$ cat src/rtl/verificador_hash.sv
// verificador_hash: loads a 16-byte frame (12 block bytes + 4 nonce bytes), recomputes the 24-bit micro-UCR hash
// and flags whether its two top bytes fall below the target. Optional macro: VERIFICA_HASH_ESPERADO_EN.
module verificador_hash #(
  parameter int unsigned RONDAS_POR_CICLO = 1
) (
  input  logic        clk,
  input  logic        reset,
  input  logic [7:0]  byte_in,
  input  logic        byte_valid,
  output logic        byte_ready,
  input  logic [7:0]  target,
  input  logic        abortar,
  output logic        resultado_valido,
  input  logic        resultado_ack,
`ifdef VERIFICA_HASH_ESPERADO_EN
  input  logic [23:0] hash_esperado,
  output logic        coincide,
`endif
  output logic        valido,
  output logic [23:0] hash
);

  localparam int unsigned BYTE_W    = 8;
  localparam int unsigned HASH_W    = 24;
  localparam int unsigned N_VENTANA = 16;
  localparam int unsigned N_RONDAS  = 32;
  localparam int unsigned CNT_W     = 4;
  localparam int unsigned J_W       = 5;
  localparam logic [J_W-1:0]   J_ULTIMO  = J_W'(N_RONDAS - RONDAS_POR_CICLO);
  localparam logic [J_W-1:0]   J_PASO    = J_W'(RONDAS_POR_CICLO);
  localparam logic [CNT_W-1:0] CNT_FINAL = CNT_W'(N_VENTANA - 1);

  // ARRANQUE is the one-cycle hand-off that seeds a/b/c once the window is full
  typedef enum logic [1:0] {CARGA, ARRANQUE, CALCULO, RESULTADO} estado_t;

  estado_t             estado_q, estado_d;
  logic [CNT_W-1:0]    cnt_q, cnt_d;
  logic [BYTE_W-1:0]   wnd_q [N_VENTANA];
  logic [BYTE_W-1:0]   wnd_d [N_VENTANA];
  logic [BYTE_W-1:0]   a_q, b_q, c_q, a_d, b_d, c_d;
  logic [J_W-1:0]      j_q, j_d;
  logic [BYTE_W-1:0]   tgt_q, tgt_d;
  logic                ready_d, rv_d, valido_d;
  logic [HASH_W-1:0]   hash_d;
`ifdef VERIFICA_HASH_ESPERADO_EN
  logic [HASH_W-1:0]   esp_q, esp_d;
  logic                coincide_d;
`endif

  // Round chain temporaries
  logic [BYTE_W-1:0]   wnd_t [N_VENTANA];
  logic [BYTE_W-1:0]   a_t, b_t, c_t, x_t, k_t, a_n, c_n, w_n;
  logic [J_W-1:0]      j_t;
  logic [HASH_W-1:0]   hash_t;
  logic                objetivo_ok;

  always_ff @(posedge clk or negedge reset) begin
    if (!reset) begin
      estado_q         <= CARGA;
      cnt_q            <= '0;
      wnd_q            <= '{default: '0};
      a_q              <= '0;
      b_q              <= '0;
      c_q              <= '0;
      j_q              <= '0;
      tgt_q            <= '0;
      byte_ready       <= 1'b1;
      resultado_valido <= 1'b0;
      valido           <= 1'b0;
      hash             <= '0;
`ifdef VERIFICA_HASH_ESPERADO_EN
      esp_q            <= '0;
      coincide         <= 1'b0;
`endif
    end else begin
      estado_q         <= estado_d;
      cnt_q            <= cnt_d;
      wnd_q            <= wnd_d;
      a_q              <= a_d;
      b_q              <= b_d;
      c_q              <= c_d;
      j_q              <= j_d;
      tgt_q            <= tgt_d;
      byte_ready       <= ready_d;
      resultado_valido <= rv_d;
      valido           <= valido_d;
      hash             <= hash_d;
`ifdef VERIFICA_HASH_ESPERADO_EN
      esp_q            <= esp_d;
      coincide         <= coincide_d;
`endif
    end
  end

  always_comb begin
    estado_d = estado_q;
    cnt_d    = cnt_q;
    wnd_d    = wnd_q;
    a_d      = a_q;
    b_d      = b_q;
    c_d      = c_q;
    j_d      = j_q;
    tgt_d    = tgt_q;
    ready_d  = byte_ready;
    rv_d     = resultado_valido;
    valido_d = valido;
    hash_d   = hash;
`ifdef VERIFICA_HASH_ESPERADO_EN
    esp_d      = esp_q;
    coincide_d = coincide;
`endif
    wnd_t = wnd_q;
    a_t   = a_q;
    b_t   = b_q;
    c_t   = c_q;
    x_t   = '0;
    k_t   = '0;
    a_n   = '0;
    c_n   = '0;
    w_n   = '0;
    j_t   = '0;

    // RONDAS_POR_CICLO chained rounds; the window slides one byte per round, W[j] always at index 0
    for (int unsigned r = 0; r < RONDAS_POR_CICLO; r++) begin
      j_t = j_q + J_W'(r);
      if (j_t <= J_W'(16)) begin
        x_t = a_t ^ b_t;
        k_t = 8'h99;
      end else begin
        x_t = a_t | b_t;
        k_t = 8'hA1;
      end
      c_n = x_t + k_t + wnd_t[0];
      a_n = b_t ^ c_t;
      b_t = {c_t[3:0], 4'h0};
      c_t = c_n;
      a_t = a_n;
      w_n = wnd_t[13] | (wnd_t[7] ^ wnd_t[2]);
      for (int unsigned i = 0; i < N_VENTANA - 1; i++) wnd_t[i] = wnd_t[i+1];
      wnd_t[N_VENTANA-1] = w_n;
    end

    hash_t      = {8'h01 + a_t, 8'h89 + b_t, 8'hFE + c_t};
    objetivo_ok = (hash_t[23:16] < tgt_q) && (hash_t[15:8] < tgt_q);

    case (estado_q)
      CARGA: begin
        ready_d = 1'b1;
        if (byte_valid && byte_ready) begin
          for (int unsigned i = 0; i < N_VENTANA - 1; i++) wnd_d[i] = wnd_q[i+1];
          wnd_d[N_VENTANA-1] = byte_in;
          if (cnt_q == '0) begin
            tgt_d = target;
`ifdef VERIFICA_HASH_ESPERADO_EN
            esp_d = hash_esperado;
`endif
          end
          if (cnt_q == CNT_FINAL) begin
            cnt_d    = '0;
            ready_d  = 1'b0;
            estado_d = ARRANQUE;
          end else begin
            cnt_d = cnt_q + CNT_W'(1);
          end
        end
      end
      ARRANQUE: begin
        a_d      = 8'h01;
        b_d      = 8'h89;
        c_d      = 8'hFE;
        j_d      = '0;
        estado_d = CALCULO;
      end
      CALCULO: begin
        a_d   = a_t;
        b_d   = b_t;
        c_d   = c_t;
        wnd_d = wnd_t;
        j_d   = j_q + J_PASO;
        if (j_q == J_ULTIMO) begin
          estado_d = RESULTADO;
          hash_d   = hash_t;
          rv_d     = 1'b1;
`ifdef VERIFICA_HASH_ESPERADO_EN
          coincide_d = (hash_t == esp_q);
          valido_d   = objetivo_ok && (hash_t == esp_q);
`else
          valido_d   = objetivo_ok;
`endif
        end
      end
      RESULTADO: begin
        if (resultado_ack) begin
          rv_d     = 1'b0;
          ready_d  = 1'b1;
          estado_d = CARGA;
        end
      end
      default: estado_d = CARGA;
    endcase

    // Abort wins over everything: drop the frame, keep the last published hash
    if (abortar) begin
      estado_d = CARGA;
      cnt_d    = '0;
      wnd_d    = wnd_q;
      tgt_d    = tgt_q;
      rv_d     = 1'b0;
      valido_d = 1'b0;
      ready_d  = 1'b1;
      hash_d   = hash;
`ifdef VERIFICA_HASH_ESPERADO_EN
      esp_d      = esp_q;
      coincide_d = coincide;
`endif
    end
  end

endmodule

$ cat config.mk
export PLATFORM = ihp-sg13g2
export DESIGN_NAME = verificador_hash
export DESIGN_NICKNAME = d
export VERILOG_FILES = /design/src/rtl/verificador_hash.sv
export SDC_FILE = /design/constraint.sdc
export NUM_CORES = 1
export LEC_CHECK = 0
export BUFFER_PORTS_ARGS = -buffer_cell sg13g2_buf_4
export CORE_UTILIZATION = 60
export CTS_CLUSTER_SIZE = 7
export DETAILED_ROUTE_END_ITERATION = 8
export GPL_TIMING_DRIVEN = 0
export PLACE_DENSITY = 0.82
export SLEW_MARGIN = 15
export SYNTH_ARGS = -nofsm -noshare
export SYNTH_HDL_FRONTEND = slang
export SYNTH_SLANG_ARGS = --single-unit
$ cat constraint.sdc
create_clock -name clk -period 3 [get_ports clk]
set_input_delay 0.6 -clock clk [delete_from_list [all_inputs] [get_ports clk]]
set_output_delay 0.6 -clock clk [all_outputs]
set_load 0.005 [all_outputs]
==> Word-level counts from Yosys, hierarchy flattened <==
Cells that the tools add are included.
{ "word_totals": {"reg_bits": 198, "latch_bits": 0, "ramBits": 0, "rom_bits": 0, "input_bits": 21, "output_inout_bits": 27, "elab_cells": 103, "n_memories": 0} }
{ "classes": {"n_addsub": 7, "n_mul": 0, "div": 0, "magnitude_cmp": 3, "eq_ne": 10, "shift": 0, "muxes": 30, "n_bitwise": 6, "reduce_logical": 20} }
{ "ops": {"columns": ["op", "n"], "rows": [
  ["$pmux W128 S2", 1],
  ["$mux W128", 1],
  ["$pmux W8 S2", 3],
  ["$xor A8 B8 Y8", 3],
  ["$add A8 B8 Y8", 2],
  ["$add A8 B8 Y8 const A", 2],
  ["$lt A8 B8 Y1", 2],
  ["$mux W4", 4],
  ["$or A8 B8 Y8", 2],
  ["$ne A3 B3 Y1 const B", 4],
  ["$reduce_bool A2 Y1", 6],
  ["$mux W1", 10],
  ["$mux W2", 5],
  ["$pmux W5 S2", 1],
  ["$reduce_and A3 Y1", 3],
  ["$add A1 B8 Y8 const A", 1],
  ["$mux W8", 1],
  ["$pmux W2 S4", 1],
  ["$reduce_and A4 Y1", 2],
  ["$mux W6", 1],
  ["$reduce_and A2 Y1", 3],
  ["$reduce_bool A3 Y1", 2],
  ["$add A5 B1 Y5 const B", 1],
  ["$eq A5 B5 Y1 const B", 1],
  ["11 further kinds", 14]
]} }

==> Logic depth before layout (Yosys ltp) <==
Gate-level depths: netlist of the first run.
{ "logic_depth": {"depth_word": 7, "depth_mapped": 15, "mapped_depth_nobuf": 11} }

==> Worst setup path after synthesis of the first run <==
OpenSTA, ideal clock, no wires.
{ "synth_path": {"path_kind": "flip-flop to flip-flop", "startpoint": "reg j_q[2]", "endpoint": "reg hash[7]", "setup_ns": 0.128, "arrival_time_ns": 1.902, "required_time_ns": 2.872, "path_slack_ns": 0.969, "path_stages_with_launch": 14, "path_buffers": 2, "period_less_slack_ns": 2.031, "path_cell_list": "dfrbpq_1 > buf_8 > or4_1 > buf_8 > nand2_2 > mux2_2 > xnor2_1 > or4_2 > a21o_1 > a22oi_1 > nand3_1 > xnor2_1 > xnor2_1 > o21ai_1"} }
{ "synth_between": {"elab_chain_len": 5, "word_cells_on_any_way": 8, "classes_between": "add/sub (3); order compare (1); eq/ne (1); mux (2); reduce/logical (1)"} }
{ "synth_lines": {"columns": ["item", "line", "text"], "rows": [
  ["start: declaration", "41", "logic [J_W-1:0] j_q, j_d;"],
  ["start signal: assignment", "82", "j_q <= j_d;"],
  ["$le A5 B5 Y1", "126", "if (j_t <= J_W'(16)) begin"],
  ["$mux W8 or $mux W6 (tied branches)", "126", null],
  ["$add A8 B8 Y8 (2 in a row)", "133", "c_n = x_t + k_t + wnd_t[0];"],
  ["$add A8 B8 Y8", "143", "hash_t = {8'h01 + a_t, 8'h89 + b_t, 8'hFE + c_t};"],
  ["end signal: assignment", "87", "hash <= hash_d;"],
  ["end: declaration", "20", "output logic [23:0] hash"]
]} }
Parallel ways exist; a longest one is shown, timed or not.
A chain may end at the register's enable or synchronous reset.

==> Worst setup path after layout of the first run <==
{ "layout_path": {"startpoint": "reg j_q[1]", "endpoint": "reg hash[7]"} }
The elaborated chain is that of the path after synthesis.

==> flow_summary.ini, run 1 <==
[status]
outcome = finished with violations
violations = max-fanout violations

[cts]
clk_transition_reported_paths_ns = 0.03
cts_setup_buffers = 0
cts_inserted_buffers = 49
cts.sinks = 190
clk_latency_ns = 0.37
cts_buffer_depth = 3
cts_resized = 0
cts-root-buf = buf_8
cts_hold_buf = 0
htreeDepth = 5
cts_tree = done

[route]
first_iter_violations = 450
wl_metal3_mm = 11.9
drt-pass1-iter-count = 5
metal2_length_mm = 15.0
drtAntennaViolNets = 0
wl_per_cell_um = 29.9
avgViaCountPerCell = 6.76
wl_metal4_mm = 1.30
remaining_drc_errors = 0
vias = 6365
drt_wl_total_mm = 28.2

[final_layout]
nNetsFinal = 963
final_cell_mix = dfrbpq_1 (190), mux2_1 (129), buf_1 (110), o21ai_1 (52), buf_4 (46)
diodes = 0
final_common_cell = dfrbpq_1
areaGrowthSynthToFinish_pct = 16.7
layout-drive-gt1-share_pct = 12.0

[timing]
fin_setup_tns_ns = 0
worst_pin_slew_ns = 0.467
finalHoldViolCount = 0
rsz0062_at_grt = no
fin_ws_ns = 0.565
fmax_mhz = 411
min_period_ns = 2.44
setup_violations = 0
drv_fanout = 1
period_share_pct = 81.2
slew_viol_final = 0
relSlewSlack_pct = 81.4
fin_worst_skew_ns = 0.00673

[place]
port_buffers = 45
gp_congestion = 0.479
dp_hpwl_mm = 21.0
place_ws_ns = 0.617

[min_path]
min_path_type = flop to flop
min_path_cells = 2

[setup_path]
crit_path_cell_trace = buf_8, buf_1, or4_1, buf_8, nand2_2, mux2_2, xnor2_1, or4_2, a21o_1, a22oi_1, nand3_1, xnor2_1, xnor2_1, o21ai_1
crit_slowest_cell = or4_2
cp_num_buf_inv = 3
cp-end-kind = flop
crit_arrival_ns = 2.68
rr_worst_depth = 14
path_common_cell = xnor2_1
cp_top_family = simple AND/OR/NAND/NOR gates
cp_max_fo = 8
crit_cells = 14
crit_type = flop to flop
worst_setup_path_start_kind = flop
slowest_delay_ns = 0.31
required_ns = 3.24

[logic_synthesis]
ys_top_cells_by_area = dfrbpq_1 (58%), mux2_1 (15%), o21ai_1 (2.9%)
synth_area_um2 = 16000
synth_area_per_cell_um2 = 20.7
yosysTopAreaCellShare_pct = 58.1
synth_cell_types = 37
ys_ff_latch = 190
yosysTopAreaCell = dfrbpq_1
ys_seq_area_share_pct = 58.1
ys_warn_count = 1
syn_inst = 775

[floorplanning]
nWellTaps = 0
num_rows = 42
dieArea_um2 = 39400
core_area_um2 = 25900
num_io_pins = 48
fp.dieH_um = 198
start_util_pct = 61.9
die_x_um = 198

[global_routing]
antenna_found_initial = 0
grt.overflow.total = 0
grt_usage_pct = 9.82
grt_pass1_vias = 6678
grt_pass1_wl_mm = 45.5
grt_max_degree = 17

[pwr]
p_leak_uw = 0.607
ir_drop_mv = 2.65
powerDensity_nw_per_um2 = 441

[flow_run]
cap_violations = 0
==> cells by family after synthesis <==
kind of cell	synth area share, %
xor+xnor	4.26
compound gates	8.01
mux	14.7
simple gates	10.8
buf+inv	4.14
flops	58.1
other cells	0.0453
==> metrics by stage <==
step / cells / area, um^2 / util (%) / power [uW] / hold slack (ns)
5_1_grt: 942 / 18700 / 72.2 / 8550 / 0.309
3_5_place_dp: 891 / 17200 / 66.4 / 5890 / 0.282
6_report: 942 / 18700 / 72.2 / 8260 / 0.287
4_1_cts: 942 / 18700 / 72.2 / 8260 / 0.290
3_3_place_gp: 821 / 16700 / 64.4 / 5790 / 0.277
2_1_floorplan: 776 / 16000 / - / 5510 / 0.270
==> synth_stat cells, drive strengths merged <==
cell / count
xor2: 21
mux2: 130
nand3: 18
o21ai: 52
nor3: 31
and2: 16
nor2: 44
or2: 6
nor4: 4
nand2: 46
dfrbpq: 190
xnor2: 26
a22oi: 21
inv: 35
nor2b: 6
nand4: 3
nand3b: 4
a21o: 19
or3: 2
a221oi: 8
nand2b: 8
and4: 1
buf: 50
or4: 2
and3: 6
tielo: 1
a21oi: 25
==> worst paths after layout <==
path / to / slack (ns) / start
min in group asynchronous: tgt_q[3] / 0.79 / reset
min reg2reg: hash[16] / 0.29 / hash[16]
max in group asynchronous: wnd_q[39] / 1.47 / reset
min: hash[16] / 0.29 / hash[16]
max: hash[7] / 0.56 / j_q[1]
max reg2reg: hash[7] / 0.56 / j_q[1]
==> per-layer routing <==
layer   up-vias  global-route usage (%)  part of all wire, %
Metal1     3174                       -                    -
Metal2     2959                    25.3                   53
Metal3      232                    14.9                   42
Metal4        0                   0.180                  4.6
Metal5        -                       0                    0
==> area by class of cell <==
class	instances	area (um^2)
Tie cell	2	14.5
Buffer	50	474
Multi-Input combinational cell	499	6050
Fill cell	1032	7190
Timing Repair Buffer	115	1160
Sequential cell	190	9310
Clock buffer	49	1500
Clock inverter	2	10.9
Inverter	35	191
==> registers in the layout (all words and copies together) (netlist names) <==
signal and count:
cnt_q 4, wnd_q 128, c_q 8, valido 1, b_q 3, byte_ready 1, a_q 8, j_q 5
hash 21, estado_q 2, tgt_q 8, resultado_valido 1
==> worst reg2reg max path, stage delays in order (launching register included) <==
cell      delay, ns
dfrbpq_1       0.18
buf_8          0.07
buf_1          0.13
or4_1          0.23
buf_8          0.10
nand2_2        0.09
mux2_2         0.21
xnor2_1        0.28
or4_2          0.31
a21o_1         0.12
a22oi_1        0.14
nand3_1        0.11
xnor2_1        0.12
xnor2_1        0.11
o21ai_1        0.09
==> report_power, final <==
| part | total, uW | switching, uW | internal, uW |
|---|---|---|---|
| clock | 2360 | 774 | 1580 |
| sequential | 4800 | 341 | 4460 |
| combinational | 1100 | 495 | 607 |
| total | 8260 | 1610 | 6650 |
Note: power is estimated with default switching activity, not from simulation.
==> inputs of run 2 (changes only) <==
--- a/config.mk
+++ b/config.mk
@@ -5,6 +5,7 @@
 export SDC_FILE = /design/constraint.sdc
 export NUM_CORES = 1
 export LEC_CHECK = 0
+export ABC_AREA = 1
 export BUFFER_PORTS_ARGS = -buffer_cell sg13g2_buf_4
 export CORE_UTILIZATION = 60
 export CTS_CLUSTER_SIZE = 7
==> constraint.sdc (replaced) <==
create_clock -name clk -period 2.5 [get_ports clk]
set_input_delay 0.5 -clock clk [delete_from_list [all_inputs] [get_ports clk]]
set_output_delay 0.5 -clock clk [all_outputs]
set_load 0.005 [all_outputs]
==> flow_summary.ini, run 2 <==
[pwr]
p_total_uw = 12200
p_sw_uw = 3220
pwr-share-seq_pct = 51.0
intPower_uw = 9010
powerDensity_nw_per_um2 = 684
combinationalPowerShare_pct = 25.9
switching_share_pct = 26.3
ir_drop_mv = 6.03
p_leak_uw = 0.569
pwr-share-clk_pct = 23.1

[route]
remaining_drc_errors = 0
avgViaCountPerCell = 6.56
first_iter_violations = 446
vias = 6263
drt_wl_total_mm = 27.0
drt-pass1-iter-count = 5
wl_per_cell_um = 28.3
drtAntennaViolNets = 0

[timing]
rsz0062_at_grt = no
finalHoldViolCount = 0
fin_worst_skew_ns = 0.00748
fin_setup_tns_ns = 0
worst_pin_slew_ns = 0.300
period_share_pct = 82.4
drv_fanout = 1
min_period_ns = 2.06
fin_ws_ns = 0.440
slew_viol_final = 0
relSlewSlack_pct = 88.1
setup_violations = 0
fmax_mhz = 485

[final_layout]
largest_reg_flops = 128
final_common_cell = dfrbpq_1
layout-drive-gt1-share_pct = 12.5
final_cell_mix = dfrbpq_1 (190), buf_1 (102), nand2_1 (95), mux2_1 (83), inv_1 (82)
regMostFlops = wnd_q
nNetsFinal = 976
areaGrowthSynthToFinish_pct = 17.3
fin_util_pct = 72.6
diodes = 0
fin_area_um2 = 17900
largestRegisters = wnd_q: 128 flops, hash: 21 flops

[setup_path]
crit_arrival_ns = 2.31
cp-end-kind = flop
cp_num_buf_inv = 3
crit_path_cell_trace = nor2_2, nand2_2, nand2_2, buf_1, nand2_2, nand2_1, nand2_1, nand3_1, nand3_1, nor2b_2, xnor2_1, nand2b_2, nor2_2, inv_2, nor2_2, inv_2, nor3_2, nand2_1, nor2b_1
crit_slowest_cell = buf_1
worst_setup_path_start_kind = flop
cp_top_family = simple AND/OR/NAND/NOR gates
required_ns = 2.75
cp_max_fo = 8
slowest_delay_ns = 0.22
crit_type = flop to flop

[status]
outcome = finished with violations
violations = max-fanout violations

[global_routing]
grt_pass1_vias = 6343
grt_max_degree = 17
grt_usage_pct = 9.79
grt_pass1_wl_mm = 42.8
grt.overflow.total = 0
antenna_found_initial = 0

[cts]
cts_tree = done
clk_transition_reported_paths_ns = 0.03
cts.sinks = 190
cts_setup_buffers = 0
cts_buffer_depth = 3
cts_hold_buf = 0
clk_latency_ns = 0.37
cts_inserted_buffers = 49
cts-root-buf = buf_8
cts_resized = 0
htreeDepth = 5

[logic_synthesis]
synth_mux_area_share_pct = 9.88
yosysTopAreaCell = dfrbpq_1
synth_compound_area_share_pct = 8.88
ys_warn_count = 1
synthSimpleGateAreaFrac_pct = 11.3
synth_flop_cell = dfrbpq_1
ys_top_cells_by_area = dfrbpq_1 (61%), mux2_1 (9.9%), nand2_1 (4.5%)
synth_comb_area_leader = simple AND/OR/NAND/NOR gates
syn_inst = 793
ys_ff_latch = 190
yosysTopAreaCellShare_pct = 61.1
ys_seq_area_share_pct = 61.1
synth_cell_types = 30
synth_area_per_cell_um2 = 19.2
synth_xor_area_share_pct = 3.91
synth_common_cells = dfrbpq_1 (190), nand2_1 (95), mux2_1 (83), inv_1 (80), o21ai_1 (64)
synth_most_common_cell = dfrbpq_1
synth_area_um2 = 15200

[floorplanning]
fp.dieH_um = 194
die_x_um = 194
num_rows = 41
num_io_pins = 48
dieArea_um2 = 37800
nWellTaps = 0
start_util_pct = 61.9
core_area_um2 = 24600

[place]
post_dp_cell_area_um2 = 16400
port_buffers = 44
dp_hpwl_mm = 19.9
place_ws_ns = 0.431
gp_congestion = 0.441

[flow_run]
cap_violations = 0

[min_path]
min_path_type = flop to flop
==> run 2: cell type report <==
cell class              count  area [um^2]
flip-flops and latches    190         9310
clock inverters             2         10.9
tie cells                   2         14.5
plain buffers              37          270
multi-input cells         481         5180
repair buffers            110         1120
clock buffers              49         1500
fillers                   997         6750
inverters                  84          468
==> run 2: worst paths after layout <==
path | from | to | slack [ns] | depth (start not counted)
setup / recovery | j_q[0] | hash[7] | 0.44 | 19
hold / removal | wnd_q[114] | wnd_q[114] | 0.29 | 2
setup reg to reg | j_q[0] | hash[7] | 0.44 | 19
hold reg to reg | wnd_q[114] | wnd_q[114] | 0.29 | 2
max in group asynchronous | reset | wnd_q[85] | 1.09 | 6
min in group asynchronous | reset | wnd_q[7] | 0.68 | 3
==> run 2: worst register-to-register path: stages, from the launching register on <==
cell	delay, ns
dfrbpq_1	0.21
nor2_2	0.08
nand2_2	0.05
nand2_2	0.06
buf_1	0.22
nand2_2	0.09
nand2_1	0.05
nand2_1	0.08
nand3_1	0.08
nand3_1	0.15
nor2b_2	0.13
xnor2_1	0.17
nand2b_2	0.11
nor2_2	0.07
inv_2	0.05
nor2_2	0.08
inv_2	0.06
nor3_2	0.09
nand2_1	0.06
nor2b_1	0.07
==> run 2: cell families after synthesis <==
family | count (synthesis)
AND/OR/NAND/NOR | 214
flip-flops | 190
AO/OA/AOI/OAI | 143
buffers and inverters | 121
multiplexers | 83
XOR/XNOR | 41
other | 1
==> run 2: stage by stage <==
stage,hold slack (ns),std cells
2_1_floorplan,0.268,794
3_3_place_gp,0.278,838
3_5_place_dp,0.285,904
4_1_cts,0.289,955
5_1_grt,0.280,955
6_report,0.288,955
==> run 2: routing by layer <==
metal | part of all wire (%) | track usage [%] | vias to the layer above | wire length (um)
Metal2 | 56 | 26.6 | 2930 | 15100
Metal4 | 4.8 | 0.355 | 0 | 1310
Metal5 | 0 | 0 | - | 0
Metal3 | 39 | 13.6 | 240 | 10600
Metal1 | - | - | 3093 | -
==> run 2: power by group through the flow <==
stage | Clock, uW | Combinational [uW] | Sequential (uW)
after global placement | 0 | 2860 | 6220
after floorplan | 0 | 2330 | 6090
after global routing | 2950 | 3500 | 6320
final | 2820 | 3170 | 6230
after CTS | 2830 | 3160 | 6240
after detailed placement | 0 | 3090 | 6260
==> inputs of run 3 (changes only) <==
--- a/config.mk
+++ b/config.mk
@@ -7,11 +7,11 @@
 export LEC_CHECK = 0
 export ABC_AREA = 1
 export BUFFER_PORTS_ARGS = -buffer_cell sg13g2_buf_4
-export CORE_UTILIZATION = 60
+export CORE_UTILIZATION = 54
 export CTS_CLUSTER_SIZE = 7
 export DETAILED_ROUTE_END_ITERATION = 8
 export GPL_TIMING_DRIVEN = 0
-export PLACE_DENSITY = 0.82
+export PLACE_DENSITY = 0.78
 export SLEW_MARGIN = 15
 export SYNTH_ARGS = -nofsm -noshare
 export SYNTH_HDL_FRONTEND = slang
==> constraint.sdc (replaced) <==
create_clock -name clk -period 1.7 [get_ports clk]
set_input_delay 0.34 -clock clk [delete_from_list [all_inputs] [get_ports clk]]
set_output_delay 0.34 -clock clk [all_outputs]
set_load 0.005 [all_outputs]
==> flow_summary.ini, run 3 (synthesis results as in run 2) <==
[global_routing]
grt_usage_pct = 8.74
grt_pass1_wl_mm = 41.6
grt_max_degree = 17
grt_pass1_vias = 6265
grt.overflow.total = 0
antenna_found_initial = 0

[place]
port_buffers = 44
place_ws_ns = -0.279
post_dp_cell_area_um2 = 16300
gp_congestion = 0.471
dp_hpwl_mm = 18.7

[setup_path]
rr_worst_depth = 18
required_ns = 1.96
r2r_start = j_q[0]
crit_type = flop to flop
slowest_delay_ns = 0.19
path_common_cell = nand2_2
crit_slowest_cell = dfrbpq_2
crit_arrival_ns = 2.07
crit_path_cell_trace = nor2_2, nand2_2, nand2_2, buf_8, inv_4, o21ai_1, buf_1, nand2_2, nand3_1, nand2_2, a21oi_2, o21ai_1, xnor2_1, nor2_2, inv_2, nor3_2, nand2_1, nor2b_1
cp_num_buf_inv = 4
cp_top_family = simple AND/OR/NAND/NOR gates
cp-end-kind = flop
rr_endpoint = hash[7]
cp_max_fo = 8
ff2ff_setup_slack_ns = -0.11
worst_setup_path_start_kind = flop

[timing]
rsz0062_at_grt = yes
min_period_ns = 1.81
drv_fanout = 1
fin_setup_tns_ns = -0.335
fin_worst_skew_ns = 0.00895
finalHoldViolCount = 0
period_share_pct = 107
fmax_mhz = 551
setup_violations = 6
fin_ws_ns = -0.115
slew_viol_final = 0
relSlewSlack_pct = 88.8
worst_pin_slew_ns = 0.281

[pwr]
p_total_uw = 18200
powerDensity_nw_per_um2 = 1010
ir_drop_mv = 9.51
p_leak_uw = 0.755

[status]
violations = max-fanout violations, negative setup slack
outcome = finished with violations

[final_layout]
largest_reg_flops = 128
fin_area_um2 = 18100
diodes = 0
areaGrowthSynthToFinish_pct = 18.9
layout-drive-gt1-share_pct = 14.4
final_common_cell = dfrbpq_1
fillers = 1260
largestRegisters = wnd_q: 128 flops, hash: 21 flops
final_cell_mix = dfrbpq_1 (185), buf_1 (117), nand2_1 (89), mux2_1 (83), inv_1 (81)
nNetsFinal = 999
regMostFlops = wnd_q

[cts]
cts_tree = done
clk_latency_ns = 0.37
clk_transition_reported_paths_ns = 0.03
cts.sinks = 190
cts-root-buf = buf_8
cts_buffer_depth = 3
cts_inserted_buffers = 49
htreeDepth = 5

[floorplanning]
die_x_um = 203
dieArea_um2 = 41200
start_util_pct = 54.7
num_rows = 44
nWellTaps = 0
core_area_um2 = 27900
num_io_pins = 48
fp.dieH_um = 203

[min_path]
hp-start = target[7]
min_to = tgt_q[7]
min_path_type = primary input to flop
min_path_cells = 3

[flow_run]
cap_violations = 0

[route]
drt_wl_total_mm = 26.6
wl_per_cell_um = 27.2
drt-pass1-iter-count = 5
vias = 6063
first_iter_violations = 340
remaining_drc_errors = 0
avgViaCountPerCell = 6.20
drtAntennaViolNets = 0
==> run 3: changes by cell type in the layout (fill, tap and decap cells not counted), moves of 5 or more <==
cell	delta
nand2_1	-6
dfrbpq_2	+5
nand2_2	+6
buf_1	+15
buf_2	+7
dfrbpq_1	-5
==> run 3: stage by stage <==
| stage | std cells | utilization [%] | hold slack (ns) |
|---|---|---|---|
| after global routing | 978 | 65.0 | 0.120 |
| after CTS | 970 | 64.7 | 0.126 |
| after global placement | 838 | 57.0 | 0.277 |
| final | 978 | 65.0 | 0.148 |
| after detailed placement | 901 | 58.6 | 0.282 |
| after floorplan | 794 | - | 0.268 |
==> run 3: worst min-delay path, stage by stage <==
cell	delay [ns]
buf_4	0.06
nor2_1	0.06
a21oi_1	0.03
==> run 3: worst max-delay path by stage <==
stage,start,endpoint,slack (ns),depth (start not counted)
6_report,j_q[0],hash[7],-0.11,18
5_1_grt,j_q[0],hash[6],-0.21,18
4_1_cts,j_q[0],hash[7],-0.01,19
3_5_place_dp,j_q[1],hash[7],-0.28,19
3_3_place_gp,reset,hash[16],-0.14,1
2_1_floorplan,j_q[3],hash[7],0.12,17
==> run 3: layout make-up <==
cell class / count / area (um^2) / share of cell area [%]
Sequential cell: 190 / 9320 / 51.4
Multi-Input combinational cell: 481 / 5210 / 28.8
Clock buffer: 49 / 1500 / 8.30
Timing Repair Buffer: 133 / 1310 / 7.24
Inverter: 84 / 470 / 2.59
Buffer: 37 / 272 / 1.50
Tie cell: 2 / 14.5 / 0.0801
Clock inverter: 2 / 10.9 / 0.0601
==> run 3: where the power goes <==
group	internal (uW)	switching, uW
Sequential	8480	673
Combinational	2170	2780
Clock	2790	1350
==> run 3: repair_timing <==
| action | CTS | global route |
|---|---|---|
| setup endpoints to repair | 9 | 25 |
| resized for setup | 8 | 15 |
| pin swaps | 8 | 16 |
| hold buffers | 0 | 0 |
| setup buffers | 18 | 12 |
| hold endpoints to repair | 0 | 0 |
==> run 3: layer usage <==
metal	vias up	track usage [%]	wire [um]
Metal1	3129	-	-
Metal2	2745	22.3	14000
Metal3	187	13.1	11100
Metal4	2	0.628	1430
Metal5	-	0	34
